### src/rtl/clkdiv_pkg.sv
// Shared constants and helpers for the programmable clock divider.
// Board divisors assume a 100 MHz reference clock.
package clkdiv_pkg;
  localparam int DIV_1HZ       = 50_000_000;
  localparam int DIV_MUX_1KHZ  = 50_000;
  localparam int DIV_BLINK_2HZ = 25_000_000;

  // Channel-select width; a single channel still needs a 1-bit select.
  function automatic int ch_w(input int n);
    return (n <= 2) ? 1 : $clog2(n);
  endfunction
endpackage

### src/rtl/clock_divider_ch.sv
// One divider channel: counter, shadow divisor with pending flag, tick and square wave.
// Optional macro CLKDIV_STATUS_EN exposes the pending flag as an output.
module clock_divider_ch #(
  parameter int CNT_W   = 27,
  parameter int DEF_DIV = 50_000_000
) (
  input  logic             clk,
  input  logic             reset,
  input  logic             en,
  input  logic             sync_clr,
  input  logic             wr,
  input  logic [CNT_W-1:0] wr_div,
`ifdef CLKDIV_STATUS_EN
  output logic             pend,
`endif
  output logic             tick,
  output logic             clk_out
);
  localparam logic [CNT_W-1:0] DEF = CNT_W'(DEF_DIV);
  localparam logic [CNT_W-1:0] ONE = CNT_W'(1);

  logic [CNT_W-1:0] cnt_q, cnt_d, act_q, act_d, shd_q, shd_d;
  logic             pend_q, pend_d, tick_q, tick_d, clk_q, clk_d;
  logic             terminal;

  assign terminal = (cnt_q == act_q - ONE);

  always_comb begin
    cnt_d  = cnt_q;
    act_d  = act_q;
    shd_d  = shd_q;
    pend_d = pend_q;
    tick_d = 1'b0;
    clk_d  = clk_q;
    if (sync_clr) begin
      cnt_d  = '0;
      clk_d  = 1'b0;
      pend_d = 1'b0;
      if (wr) begin
        act_d = wr_div;
        shd_d = wr_div;
      end else if (pend_q) begin
        act_d = shd_q;
      end
    end else if (act_q == '0) begin
      cnt_d = '0;
      clk_d = 1'b0;
      if (wr) begin
        act_d = wr_div;
        shd_d = wr_div;
      end
    end else if (en && terminal) begin
      cnt_d  = '0;
      tick_d = 1'b1;
      clk_d  = ~clk_q;
      pend_d = 1'b0;
      // A write landing on the terminal edge beats whatever is in the shadow.
      if (wr) begin
        act_d = wr_div;
        shd_d = wr_div;
      end else if (pend_q) begin
        act_d = shd_q;
      end
    end else begin
      if (en) cnt_d = cnt_q + ONE;
      if (wr) begin
        shd_d  = wr_div;
        pend_d = 1'b1;
      end
    end
  end

  always_ff @(posedge clk or posedge reset) begin
    if (reset) begin
      cnt_q  <= '0;
      act_q  <= DEF;
      shd_q  <= DEF;
      pend_q <= 1'b0;
      tick_q <= 1'b0;
      clk_q  <= 1'b0;
    end else begin
      cnt_q  <= cnt_d;
      act_q  <= act_d;
      shd_q  <= shd_d;
      pend_q <= pend_d;
      tick_q <= tick_d;
      clk_q  <= clk_d;
    end
  end

  assign tick    = tick_q;
  assign clk_out = clk_q;
`ifdef CLKDIV_STATUS_EN
  assign pend    = pend_q;
`endif
endmodule

### src/rtl/prog_clock_divider.sv
// Multi-channel runtime-programmable divider / tick generator.
// Optional macro CLKDIV_STATUS_EN adds the per-channel pending output.
module prog_clock_divider
  import clkdiv_pkg::*;
#(
  parameter int NUM_CH  = 4,
  parameter int CNT_W   = 27,
  parameter int DEF_DIV = DIV_1HZ,
  parameter int CH_W    = ch_w(NUM_CH)
) (
  input  logic              clk,
  input  logic              reset,
  input  logic              en,
  input  logic              sync_clr,
  input  logic              wr_en,
  input  logic [CH_W-1:0]   wr_ch,
  input  logic [CNT_W-1:0]  wr_div,
`ifdef CLKDIV_STATUS_EN
  output logic [NUM_CH-1:0] pending,
`endif
  output logic [NUM_CH-1:0] tick,
  output logic [NUM_CH-1:0] clk_out
);
  logic [NUM_CH-1:0] wr_sel;

  // Out-of-range channel numbers match no channel and are dropped.
  always_comb begin
    wr_sel = '0;
    for (int i = 0; i < NUM_CH; i++)
      wr_sel[i] = wr_en && (wr_ch == CH_W'(i));
  end

  for (genvar g = 0; g < NUM_CH; g++) begin : g_ch
    clock_divider_ch #(.CNT_W(CNT_W), .DEF_DIV(DEF_DIV)) u_ch (
      .clk      (clk),
      .reset    (reset),
      .en       (en),
      .sync_clr (sync_clr),
      .wr       (wr_sel[g]),
      .wr_div   (wr_div),
`ifdef CLKDIV_STATUS_EN
      .pend     (pending[g]),
`endif
      .tick     (tick[g]),
      .clk_out  (clk_out[g])
    );
  end
endmodule

### config.mk
export PLATFORM = ihp-sg13g2
export DESIGN_NAME = prog_clock_divider
export DESIGN_NICKNAME = d
export VERILOG_FILES = /design/src/rtl/clkdiv_pkg.sv /design/src/rtl/clock_divider_ch.sv /design/src/rtl/prog_clock_divider.sv
export SDC_FILE = /design/constraint.sdc
export NUM_CORES = 1
export LEC_CHECK = 0
export BUFFER_PORTS_ARGS = -buffer_cell sg13g2_buf_2
export CORE_UTILIZATION = 40
export CTS_BUF_LIST = sg13g2_buf_4 sg13g2_buf_8
export CTS_CLUSTER_SIZE = 5
export DETAILED_ROUTE_END_ITERATION = 6
export SLEW_MARGIN = 20
export SYNTH_ARGS = -nofsm -noshare
export SYNTH_HDL_FRONTEND = slang
export SYNTH_SLANG_ARGS = --single-unit
export TNS_END_PERCENT = 10
### constraint.sdc
create_clock -name clk -period 10.3 [get_ports clk]
set_clock_uncertainty 0.15 [all_clocks]
set_input_delay 2.06 -clock clk [delete_from_list [all_inputs] [get_ports clk]]
set_output_delay 2.06 -clock clk [all_outputs]
set_load 0.05 [all_outputs]
==> Word-level counts from Yosys, hierarchy flattened <==
Cells that the tools add are included.
{ "classes": {"n_eq_ne": 15, "add_sub_neg": 8, "reduce_logical": 33, "mux": 80, "bitwise_logic": 4} }
{ "op_table": {"columns": ["op", "n"], "rows": [
  ["27-bit 2-to-1 mux", 40],
  ["27-bit by 1-bit adder with 27-bit output (second input constant)", 4],
  ["27-bit equality test", 4],
  ["27-bit zero test", 4],
  ["27-bit by 1-bit subtractor with 27-bit output (second input constant)", 4],
  ["1-bit 2-to-1 mux", 40],
  ["3-bit nonzero test", 8],
  ["2-bit AND reduction", 8],
  ["4-bit nonzero test", 4],
  ["3-bit by 2-bit != test with 1-bit output (second input constant)", 4],
  ["1-bit logical AND", 8],
  ["2-bit != test (second input constant)", 4],
  ["2-bit equality test (second input constant)", 2],
  ["1-bit inverter", 4],
  ["2-bit by 1-bit equality test with 1-bit output (second input constant)", 1],
  ["2-bit zero test", 1]
]} }
{ "word_totals": {"output_inout_bits": 8, "elab_cells": 164, "in_bits": 34, "register_bits": 336} }

==> Longest topological paths before layout <==
Gate-level depths: netlist (run 1).
{ "depth": {"depth_word": 6, "ltp_mapped": 16, "mapped_depth_nobuf": 9} }

==> Hierarchy <==
Synthesis (run 1) repeated with hierarchy kept, for this count alone.
{ "unflattened": {"cells_unflattened": 2034, "area_unflattened_um2": 35385.9} }
{ "by_module_without_submodules": {"columns": ["module", "area_each_um2", "cells_per_inst", "seq_area_each_um2", "instances"], "rows": [
  ["clock_divider_ch (g_ch[0].u_ch ...)", 8870.5, 507, 4115.1, 3],
  ["clock_divider_ch (g_ch[3].u_ch)", 8712.7, 507, 4115.1, 1],
  ["prog_clock_divider", 61.7, 6, 0.0, 1]
]} }

==> Worst setup path after synthesis (run 1) <==
No wires, ideal clock.
{ "synth_timing": {"kind": "input to register", "start": "input port en", "end": "register g_ch[2].u_ch.act_q[12]", "t_arrival_ns": 3.466, "stages": 13, "required_ns": 10.028, "setup_slack_ns": 6.562, "setup_time_ns": 0.122, "path_buffers": 4, "cell_sequence": "buf_1 > inv_1 > a21o_1 > a221oi_1 > nand4_1 > nor4_1 > nand3b_1 > o21ai_1 > buf_1 > and2_1 > buf_4 > buf_8 > mux2_1"} }
{ "synth_via": {"elab_chain_cells": 3} }
{ "synth_lines": {"columns": ["element", "line", "text"], "rows": [
  ["start: declaration", "prog_clock_divider.sv:13", "input logic en,"],
  ["1-bit logical AND", "clock_divider_ch.sv:52", "end else if (en && terminal) begin"],
  ["3-bit nonzero test (no line)", null, null],
  ["2-bit AND reduction (no line)", null, null],
  ["end signal: assignment", "clock_divider_ch.sv:83", "act_q <= act_d;"],
  ["end: declaration", "clock_divider_ch.sv:22", "logic [CNT_W-1:0] cnt_q, cnt_d, act_q, act_d, shd_q, shd_d;"]
]} }
Every way passes these cells.
A chain may end at the register's enable or synchronous reset.

==> Final worst setup path (run 1) <==
{ "layout_timing": {"start": "input port en", "end": "register g_ch[1].u_ch.act_q[10]"} }
{ "layout_via": {"elab_chain_cells": 3} }
{ "layout_lines": {"columns": ["element", "line"], "rows": [
  ["1-bit logical AND", "clock_divider_ch.sv:52"],
  ["3-bit nonzero test (no line)", null],
  ["2-bit AND reduction (no line)", null],
  ["end signal: assignment", "clock_divider_ch.sv:83"],
  ["end: declaration", "clock_divider_ch.sv:22"]
]} }
Every way passes these cells.

==> results of run 1 <==
==> stage by stage <==
stage / util / total power, W / hold slack [ps] / instances / area, sq um
floorplan: - / 0.00255 / 113 / 2336 / 36700
global placement: 0.392 / 0.00259 / 124 / 2213 / 35400
detailed placement: 0.392 / 0.00261 / 128 / 2213 / 35400
CTS: 0.417 / 0.00370 / 136 / 2312 / 37700
global route: 0.417 / 0.00383 / 150 / 2312 / 37700
finish: 0.417 / 0.00370 / 135 / 2312 / 37700
==> area by class of cell <==
| class | instances | area share |
|---|---|---|
| clock buffers | 98 | 0.0613 |
| clock inverters | 1 | 0.000144 |
| inverters | 107 | 0.0154 |
| multi-input cells | 1578 | 0.448 |
| flip-flops and latches | 336 | 0.437 |
| repair buffers | 192 | 0.0389 |
==> state kept, by name, summed over array words and instances, names as in the netlist <==
| name | cells |
|---|---|
| g_ch.u_ch.act_q | 108 |
| g_ch.u_ch.cnt_q | 108 |
| g_ch.u_ch.shd_q | 108 |
| g_ch.u_ch.pend_q | 4 |
| g_ch.u_ch.clk_out | 4 |
| g_ch.u_ch.tick | 4 |
==> per-layer routing <==
metal   track usage  vias to the layer above
Metal3        0.122                      393
Metal5            0                        -
Metal1            -                     8024
Metal2        0.189                     7348
Metal4      0.00344                        0
==> cells in the mapped netlist, types with 28 or more instances <==
cell	n	area [sq um]
xor2_1	76	1100
nor2_1	205	1490
nor2b_1	28	254
buf_2	46	417
nand2b_1	30	272
o21ai_1	183	1660
inv_1	107	582
nand3b_1	30	381
a21oi_1	65	590
and2_1	66	599
mux2_1	137	2490
nor4_1	42	457
xnor2_1	112	1630
buf_1	230	1670
buf_4	30	435
nand2_1	196	1420
dfrbpq_1	336	16500
nand4_1	55	599
a21o_1	28	356
nand3_1	72	653
a22oi_1	65	705
nor3_1	67	608
==> power by group through the flow <==
stage | sequential, W | clock (W) | combinational [W]
finish | 0.00207 | 0.00109 | 0.000534
global route | 0.00209 | 0.00115 | 0.000589
CTS | 0.00207 | 0.00110 | 0.000529
detailed placement | 0.00208 | 0 | 0.000527
global placement | 0.00208 | 0 | 0.000512
floorplan | 0.00205 | 0 | 0.000504
==> cell families (layout without fill, tap and decap cells) <==
group           Yosys count  after routing  synth area share
buf+inv                 422            398            0.0921
compound gates          353            353            0.0949
simple gates            900            900             0.223
flops                   336            336             0.448
mux                     137            137            0.0677
xor+xnor                188            188            0.0743
==> placed cells by master, fill, tap and decap left out, drive strengths merged, types with 17 or more instances in the layout <==
| cell | netlist | layout |
|---|---|---|
| inv | 107 | 108 |
| nand3 | 72 | 72 |
| nand4 | 55 | 55 |
| and2 | 66 | 66 |
| or3 | 22 | 22 |
| or4 | 17 | 17 |
| or2 | 23 | 23 |
| nor4 | 50 | 50 |
| a21o | 28 | 28 |
| buf | 315 | 290 |
| xnor2 | 112 | 112 |
| and4 | 17 | 17 |
| xor2 | 76 | 76 |
| nor2b | 28 | 28 |
| nand2 | 197 | 197 |
| nor3 | 69 | 69 |
| a21oi | 67 | 67 |
| dfrbpq | 336 | 336 |
| mux2 | 137 | 137 |
| o21ai | 183 | 183 |
| and3 | 17 | 17 |
| nor2 | 207 | 207 |
| nand2b | 30 | 30 |
| a22oi | 65 | 65 |
| nand3b | 30 | 30 |
==> critical path: stages <==
cell,delay (ps)
buf_2,70
buf_1,260
o21ai_1,100
nor4_1,210
and4_1,190
nand4_1,210
o21ai_1,280
buf_1,210
and2_1,210
buf_1,200
o21ai_1,90
==> worst min path at each step <==
stage / endpoint / slack (ps) / depth (start not counted)
CTS: g_ch[3].u_ch.shd_q[19] / 140 / 2
detailed placement: g_ch[3].u_ch.shd_q[19] / 130 / 2
floorplan: g_ch[0].u_ch.shd_q[12] / 110 / 2
finish: g_ch[3].u_ch.shd_q[19] / 140 / 2
global placement: g_ch[0].u_ch.shd_q[7] / 120 / 2
global route: g_ch[3].u_ch.shd_q[15] / 150 / 2
==> impl_metrics.json, run 1 <==
{
  "tap_cells": 0,
  "power_density_nw_per_um2": 98.1,
  "initial_core_util": 0.407,
  "core_area_sq_um": 90300,
  "gp_congestion": 0.487,
  "cts.repair.resized": 0,
  "num-fill-cells": 5434,
  "yosysWarnings": 1,
  "die_h_um": 338,
  "switching_power_w": 0.000798,
  "root_buffer": "buf_8",
  "ff_latch_area_sq_um": 16500,
  "r2r_setup_slack_ps": 7130,
  "end_kind": "flop",
  "syn-num-nets": 2370,
  "rows": 79,
  "drc": 0,
  "crit_start": "en",
  "finalWorstSetupSlack_ps": 6270,
  "gr-usage-all-layers": 0.0771,
  "multiInputGateArea_sq_um": 16900,
  "cts_hold_buf": 0,
  "grt_max_degree": 17,
  "min_from": "g_ch[3].u_ch.shd_q[19]",
  "wl_metal4_um": 2780,
  "start_kind": "primary input",
  "reg2reg_from": "g_ch[1].u_ch.act_q[1]",
  "crit_arrival_ps": 4100,
  "metal2_length_um": 35900,
  "vias": 15800,
  "maxUsedRoutingLayer": "Metal4",
  "post-cts-setup-buffers": 0,
  "vias_per_cell": 6.82,
  "ys.flop_type": "dfrbpq_1",
  "reg2reg_depth": 11,
  "metal3_length_um": 29500,
  "grt_pass1_vias": 15700,
  "gr-total-overflow": 0,
  "grt_first_pass_wirelength_um": 106000,
  "portBuffers": 41,
  "cts_sinks": 336,
  "wl_um": 68100,
  "ioPinCount": 42,
  "antenna_found_initial": 0,
  "synth_cell_types": 35,
  "cts_buffers": 85,
  "ys_seq_area_frac": 0.448,
  "worst_hold_path_type": "flop to flop",
  "insertion_delay_ps": 350,
  "internal-power_w": 0.00290,
  "dieArea_sq_um": 114000,
  "drtAntennaViolNets": 0,
  "worst-path-max-fanout": 8,
  "pwr-share-seq": 0.560,
  "setup_viol": 0,
  "antennaDiodeCount": 0,
  "ctsHtreeMaxLevel": 4,
  "leakage_nw": 3480,
  "tightestPinTransition_ps": 688,
  "wl_per_cell_um": 29.5,
  "slew_headroom": 0.726,
  "reg2reg_to": "g_ch[1].u_ch.act_q[10]",
  "crit_path_end": "g_ch[1].u_ch.act_q[10]",
  "critPathKind": "primary input to flop",
  "period_share": 0.392,
  "drv_slew": 0,
  "violations": "max-fanout violations",
  "clockPowerShare": 0.296,
  "critical_path_required_ps": 10360,
  "drv_fanout": 1,
  "switching_share": 0.216,
  "ys_ff_latch": 336,
  "dpl_worst_slack_ps": 5870,
  "cap_violations": 0,
  "status": "finished with violations",
  "post-route-min-period_ps": 4030,
  "area_growth_pct": 2.68,
  "avgSynthCellArea_sq_um": 15.7,
  "drive_above_1_share": 0.0666,
  "cts_tree": "done",
  "die_w_um": 338,
  "cts_buffer_depth": 3,
  "syn_area_sq_um": 36700,
  "rsz0062_at_grt": "no",
  "ir_worst_vdd_uv": 1470,
  "path_clk_slew_ps": 30,
  "fmax_mhz": 248,
  "hold_violations": 0,
  "drt-pass1-iter-count": 5,
  "nets": 2334,
  "fin_tns_setup_ps": 0,
  "synthCells": 2336,
  "p_comb_frac": 0.145,
  "drtIter0Drc": 896,
  "hpwl_um": 52200
}
(Power assumes the default switching activity.)
==> run 2, diff against run 1 <==
==> constraint.sdc (replaced) <==
create_clock -name clk -period 3.3 [get_ports clk]
set_clock_uncertainty 0.15 [all_clocks]
set_input_delay 0.66 -clock clk [delete_from_list [all_inputs] [get_ports clk]]
set_output_delay 0.66 -clock clk [all_outputs]
set_load 0.05 [all_outputs]
==> impl_metrics.json, run 2 (synthesized netlist as in run 1, its figures left out) <==
{
  "r2r_setup_slack_ps": 330,
  "area_growth_pct": 3.12,
  "core_area_sq_um": 90300,
  "reg2reg_depth": 10,
  "slew_headroom": 0.765,
  "top_regs": "g_ch.u_ch.act_q: 108 flops, g_ch.u_ch.cnt_q: 108 flops, g_ch.u_ch.shd_q: 108 flops",
  "fmax_mhz": 337,
  "cts.repair.resized": 0,
  "gr-usage-all-layers": 0.0783,
  "reg2reg_to": "g_ch[1].u_ch.act_q[4]",
  "dpl_worst_slack_ps": 382,
  "wl_per_cell_um": 29.6,
  "root_buffer": "buf_8",
  "fin_tns_setup_ps": 0,
  "post-cts-setup-buffers": 0,
  "rsz0062_at_grt": "no",
  "hold_end": "g_ch[3].u_ch.shd_q[25]",
  "ir_worst_vdd_uv": 3790,
  "status": "finished with violations",
  "setup_viol": 0,
  "cts_sinks": 336,
  "switching_power_w": 0.00249,
  "die_w_um": 338,
  "portBuffers": 41,
  "finalWorstSetupSlack_ps": 335,
  "min_from": "g_ch[3].u_ch.shd_q[25]",
  "antenna_found_initial": 0,
  "gr-total-overflow": 0,
  "p_comb_frac": 0.146,
  "post-route-min-period_ps": 2970,
  "critPathKind": "flop to flop",
  "drive_above_1_share": 0.0673,
  "die_h_um": 338,
  "drtAntennaViolNets": 0,
  "rows": 79,
  "crit_arrival_ps": 3030,
  "leakage_nw": 3470,
  "vias": 15800,
  "critical_path_required_ps": 3360,
  "drc": 0,
  "final_cell_mix": "dfrbpq_1, nor2_1, nand2_1",
  "grt_max_degree": 17,
  "violations": "max-fanout violations",
  "worst_hold_path_type": "flop to flop",
  "power_density_nw_per_um2": 305,
  "reg2reg_from": "g_ch[1].u_ch.act_q[1]",
  "cts_buffer_depth": 3,
  "hpwl_um": 52800,
  "num-fill-cells": 5439,
  "pwr-share-seq": 0.560,
  "antennaDiodeCount": 0,
  "drv_slew": 0,
  "wl_um": 69000,
  "drt-pass1-iter-count": 5,
  "internal-power_w": 0.00905,
  "start_kind": "flop",
  "whs_path_depth": 2,
  "ioPinCount": 42,
  "drtIter0Drc": 920,
  "cap_violations": 0,
  "final_cell_area_sq_um": 37900,
  "grt_pass1_vias": 16000,
  "end_kind": "flop",
  "vias_per_cell": 6.80,
  "tightestPinTransition_ps": 590,
  "cts_buffers": 85,
  "gp_congestion": 0.472,
  "cts_hold_buf": 0,
  "drv_fanout": 1,
  "placed_cell_area_sq_um": 35500,
  "initial_core_util": 0.407,
  "switching_share": 0.216,
  "worst-path-max-fanout": 8,
  "ctsHtreeMaxLevel": 4,
  "tap_cells": 0,
  "period_share": 0.899,
  "insertion_delay_ps": 340,
  "nets": 2354,
  "dieArea_sq_um": 114000,
  "cts_tree": "done",
  "path_clk_slew_ps": 30,
  "hold_violations": 0,
  "layout_commonest_cell": "dfrbpq_1",
  "grt_first_pass_wirelength_um": 108000,
  "clockPowerShare": 0.295
}
-- run 2: cell types whose count changed in the layout (fill, tap and decap cells not counted) --
| cell | delta |
|---|---|
| buf_1 | +18 |
| buf_2 | +1 |
| buf_4 | +1 |
| inv_1 | -1 |
| inv_4 | +1 |
-- run 2: metrics by stage --
| stage | cells | power [W] | hold slack (ps) | utilization |
|---|---|---|---|---|
| floorplan | 2336 | 0.00787 | 113 | - |
| finish | 2332 | 0.0115 | 136 | 0.419 |
| CTS | 2332 | 0.0115 | 137 | 0.419 |
| global route | 2332 | 0.0120 | 149 | 0.419 |
| global placement | 2233 | 0.00810 | 123 | 0.394 |
| detailed placement | 2233 | 0.00815 | 130 | 0.394 |
-- run 2: layout make-up --
cell class | instances | area, sq um | area share
clock buffers | 98 | 2310 | 0.0611
clock inverters | 1 | 5.44 | 0.000144
inverters | 107 | 588 | 0.0155
multi-input cells | 1578 | 16900 | 0.446
flip-flops and latches | 336 | 16500 | 0.435
repair buffers | 212 | 1620 | 0.0428
-- run 2: how the worst max path moves through the flow --
stage | from | to | slack (ps) | depth (start not counted)
2_1_floorplan | reset | g_ch[0].u_ch.act_q[0] | 820 | 1
3_5_place_dp | g_ch[1].u_ch.act_q[1] | g_ch[1].u_ch.act_q[4] | 380 | 10
3_3_place_gp | g_ch[0].u_ch.act_q[0] | g_ch[0].u_ch.act_q[8] | 470 | 10
5_1_grt | g_ch[1].u_ch.act_q[1] | g_ch[1].u_ch.act_q[10] | 60 | 10
4_1_cts | g_ch[1].u_ch.act_q[1] | g_ch[1].u_ch.act_q[4] | 370 | 10
6_report | g_ch[1].u_ch.act_q[1] | g_ch[1].u_ch.act_q[4] | 330 | 10
-- run 2: power by group through the flow --
stage                     clock network [W]  registers [W]  logic (W)
after detailed placement                  0        0.00650    0.00165
final                               0.00340        0.00646    0.00168
after global routing                0.00359        0.00651    0.00185
after floorplan                           0        0.00630    0.00157
after CTS                           0.00342        0.00646    0.00166
after global placement                    0        0.00648    0.00161
-- run 2: per-layer routing --
| layer | routed length, um | GRT usage | share of wire |
|---|---|---|---|
| Metal5 | 39 | 0 | 0.00057 |
| Metal3 | 29700 | 0.124 | 0.43 |
| Metal4 | 2500 | 0.00204 | 0.036 |
| Metal2 | 36700 | 0.194 | 0.53 |
-- run 2: worst max-delay path, stage by stage, from the launching register on --
cell,delay (ps)
dfrbpq_1,200
or4_1,300
nor4_1,490
nand4_1,250
nand3b_1,90
and4_1,170
nand4_1,250
o21ai_1,390
and2_1,270
buf_1,200
o21ai_1,80
==> run 3, diff against run 2 <==
--- a/config.mk
+++ b/config.mk
@@ -10,8 +10,10 @@
 export CTS_BUF_LIST = sg13g2_buf_4 sg13g2_buf_8
 export CTS_CLUSTER_SIZE = 5
 export DETAILED_ROUTE_END_ITERATION = 6
+export PLACE_DENSITY = 0.63
 export SLEW_MARGIN = 20
 export SYNTH_ARGS = -nofsm -noshare
 export SYNTH_HDL_FRONTEND = slang
+export SYNTH_HIERARCHICAL = 1
 export SYNTH_SLANG_ARGS = --single-unit
 export TNS_END_PERCENT = 10
==> impl_metrics.json, run 3 <==
{
  "clockPowerShare": 0.279,
  "final_cell_mix": "dfrbpq_1, nor2_1, a21oi_1",
  "vias": 14600,
  "drv_fanout": 1,
  "root_buffer": "buf_8",
  "start_kind": "flop",
  "finalWorstSetupSlack_ps": 463,
  "syn_area_sq_um": 35400,
  "wl_per_cell_um": 29.5,
  "antennaDiodeCount": 0,
  "tap_cells": 0,
  "cts_tree": "done",
  "top_regs": "g_ch.u_ch/act_q: 108 flops, g_ch.u_ch/cnt_q: 108 flops, g_ch.u_ch/shd_q: 108 flops",
  "fin_tns_setup_ps": 0,
  "period_share": 0.860,
  "synthCells": 2034,
  "worst_hold_path_type": "flop to flop",
  "placed_cell_area_sq_um": 35100,
  "crit_arrival_ps": 2910,
  "netlist.area_leader.share": 0.465,
  "cts_sinks": 336,
  "cts_buffer_depth": 3,
  "drtAntennaViolNets": 0,
  "ioPinCount": 42,
  "path_clk_slew_ps": 30,
  "gr-total-overflow": 0,
  "status": "finished with violations",
  "rows": 78,
  "gr-usage-all-layers": 0.0760,
  "core_area_sq_um": 87600,
  "yosysWarnings": 7,
  "drive_above_1_share": 0.0919,
  "syn-num-nets": 2068,
  "hpwl_um": 48800,
  "netlist_top_cells_area": "dfrbpq_1, mux2_1, xnor2_1, a21o_1, nor2_1",
  "num-fill-cells": 5254,
  "synth_cell_types": 39,
  "dieArea_sq_um": 111000,
  "portBuffers": 41,
  "drt-pass1-iter-count": 5,
  "internal-power_w": 0.00949,
  "initial_core_util": 0.404,
  "pwr-share-seq": 0.559,
  "layout_commonest_cell": "dfrbpq_1",
  "post-route-min-period_ps": 2840,
  "die_w_um": 332,
  "multiInputGateArea_sq_um": 16800,
  "ys.flop_type": "dfrbpq_1",
  "leakage_nw": 3330,
  "critPathKind": "flop to flop",
  "ff_latch_area_sq_um": 16500,
  "final_cell_area_sq_um": 37400,
  "drc": 0,
  "worst-path-max-fanout": 8,
  "avgSynthCellArea_sq_um": 17.4,
  "grt_pass1_vias": 15100,
  "p_comb_frac": 0.162,
  "gp_congestion": 0.493,
  "cts_hold_buf": 0,
  "switching_power_w": 0.00272,
  "power_density_nw_per_um2": 327,
  "switching_share": 0.223,
  "critical_path_required_ps": 3380,
  "yosysTopAreaCell": "dfrbpq_1",
  "ctsHtreeMaxLevel": 4,
  "slew_headroom": 0.862,
  "yosys.cell_count.top_type": "dfrbpq_1",
  "drtIter0Drc": 717,
  "rsz0062_at_grt": "no",
  "ys_ff_latch": 336,
  "cap_violations": 0,
  "cts_buffers": 85,
  "grt_max_degree": 17,
  "end_kind": "flop",
  "violations": "max-fanout violations",
  "ir_worst_vdd_uv": 3430,
  "die_h_um": 332,
  "insertion_delay_ps": 350,
  "vias_per_cell": 6.68,
  "ys_seq_area_frac": 0.465,
  "fmax_mhz": 352,
  "wl_um": 64600,
  "drv_slew": 0,
  "area_growth_pct": 5.61,
  "dpl_worst_slack_ps": 487,
  "hold_violations": 0,
  "setup_viol": 0,
  "nets": 2209,
  "antenna_found_initial": 0,
  "yosys-top-cells-count": "dfrbpq_1, nor2_1, a21oi_1",
  "tightestPinTransition_ps": 346,
  "post-cts-setup-buffers": 0,
  "grt_first_pass_wirelength_um": 102000,
  "cts.repair.resized": 0
}
[run 3: cell families after synthesis]
| family | after synthesis | synth area share |
|---|---|---|
| AO/OA/AOI/OAI | 338 | 0.103 |
| flip-flops | 336 | 0.465 |
| multiplexers | 124 | 0.0639 |
| XOR/XNOR | 209 | 0.0857 |
| buffers and inverters | 198 | 0.0604 |
| AND/OR/NAND/NOR | 829 | 0.222 |
[run 3: path summary, 6_finish.rpt]
kind | slack (ps) | start | endpoint | cells past startpoint
max | 460 | g_ch[3].u_ch/act_q[0] | g_ch[3].u_ch/act_q[0] | 13
min | 140 | g_ch[2].u_ch/pend_q | g_ch[2].u_ch/pend_q | 2
max reg2reg | 460 | g_ch[3].u_ch/act_q[0] | g_ch[3].u_ch/act_q[0] | 13
min reg2reg | 140 | g_ch[2].u_ch/pend_q | g_ch[2].u_ch/pend_q | 2
max in group asynchronous | 1710 | reset | g_ch[3].u_ch/cnt_q[6] | 5
min in group asynchronous | 540 | reset | g_ch[1].u_ch/act_q[6] | 2
[run 3: layout make-up]
| class | instances | share of cell area |
|---|---|---|
| Sequential cell | 336 | 0.440 |
| Inverter | 66 | 0.00961 |
| Multi-Input combinational cell | 1500 | 0.449 |
| Clock inverter | 1 | 0.000146 |
| Clock buffer | 98 | 0.0619 |
| Timing Repair Buffer | 186 | 0.0387 |
[run 3: critical path, cell delays in order, from the launching register on]
cell      delay [ps]
dfrbpq_1         200
or4_1            290
nor4_2           330
buf_1            220
nand2_1          110
nor4_1           130
or4_1            140
nand4_1          190
o21ai_1          140
buf_1            130
o21ai_1          110
buf_1            190
buf_1            210
mux2_1           170
[run 3: routing by layer]
| metal | GRT usage | up-vias | wire length [um] |
|---|---|---|---|
| Metal5 | 0 | - | 0 |
| Metal4 | 0.00138 | 0 | 1480 |
| Metal3 | 0.127 | 248 | 29700 |
| Metal2 | 0.181 | 6731 | 33500 |
| Metal1 | - | 7622 | - |
[run 3: power groups by stage]
stage | clock network, W | logic (W) | registers, W
floorplan | 0 | 0.00187 | 0.00664
CTS | 0.00343 | 0.00197 | 0.00683
finish | 0.00340 | 0.00198 | 0.00683
global route | 0.00362 | 0.00219 | 0.00690
global placement | 0 | 0.00191 | 0.00686
detailed placement | 0 | 0.00196 | 0.00687
[run 3: through the flow]
stage	total power (W)	std cells	hold slack, ps	utilization
final	0.0122	2187	140	0.427
after global routing	0.0127	2187	152	0.427
after CTS	0.0122	2187	136	0.427
after detailed placement	0.00883	2088	129	0.400
after global placement	0.00877	2088	127	0.400
after floorplan	0.00851	2034	115	-
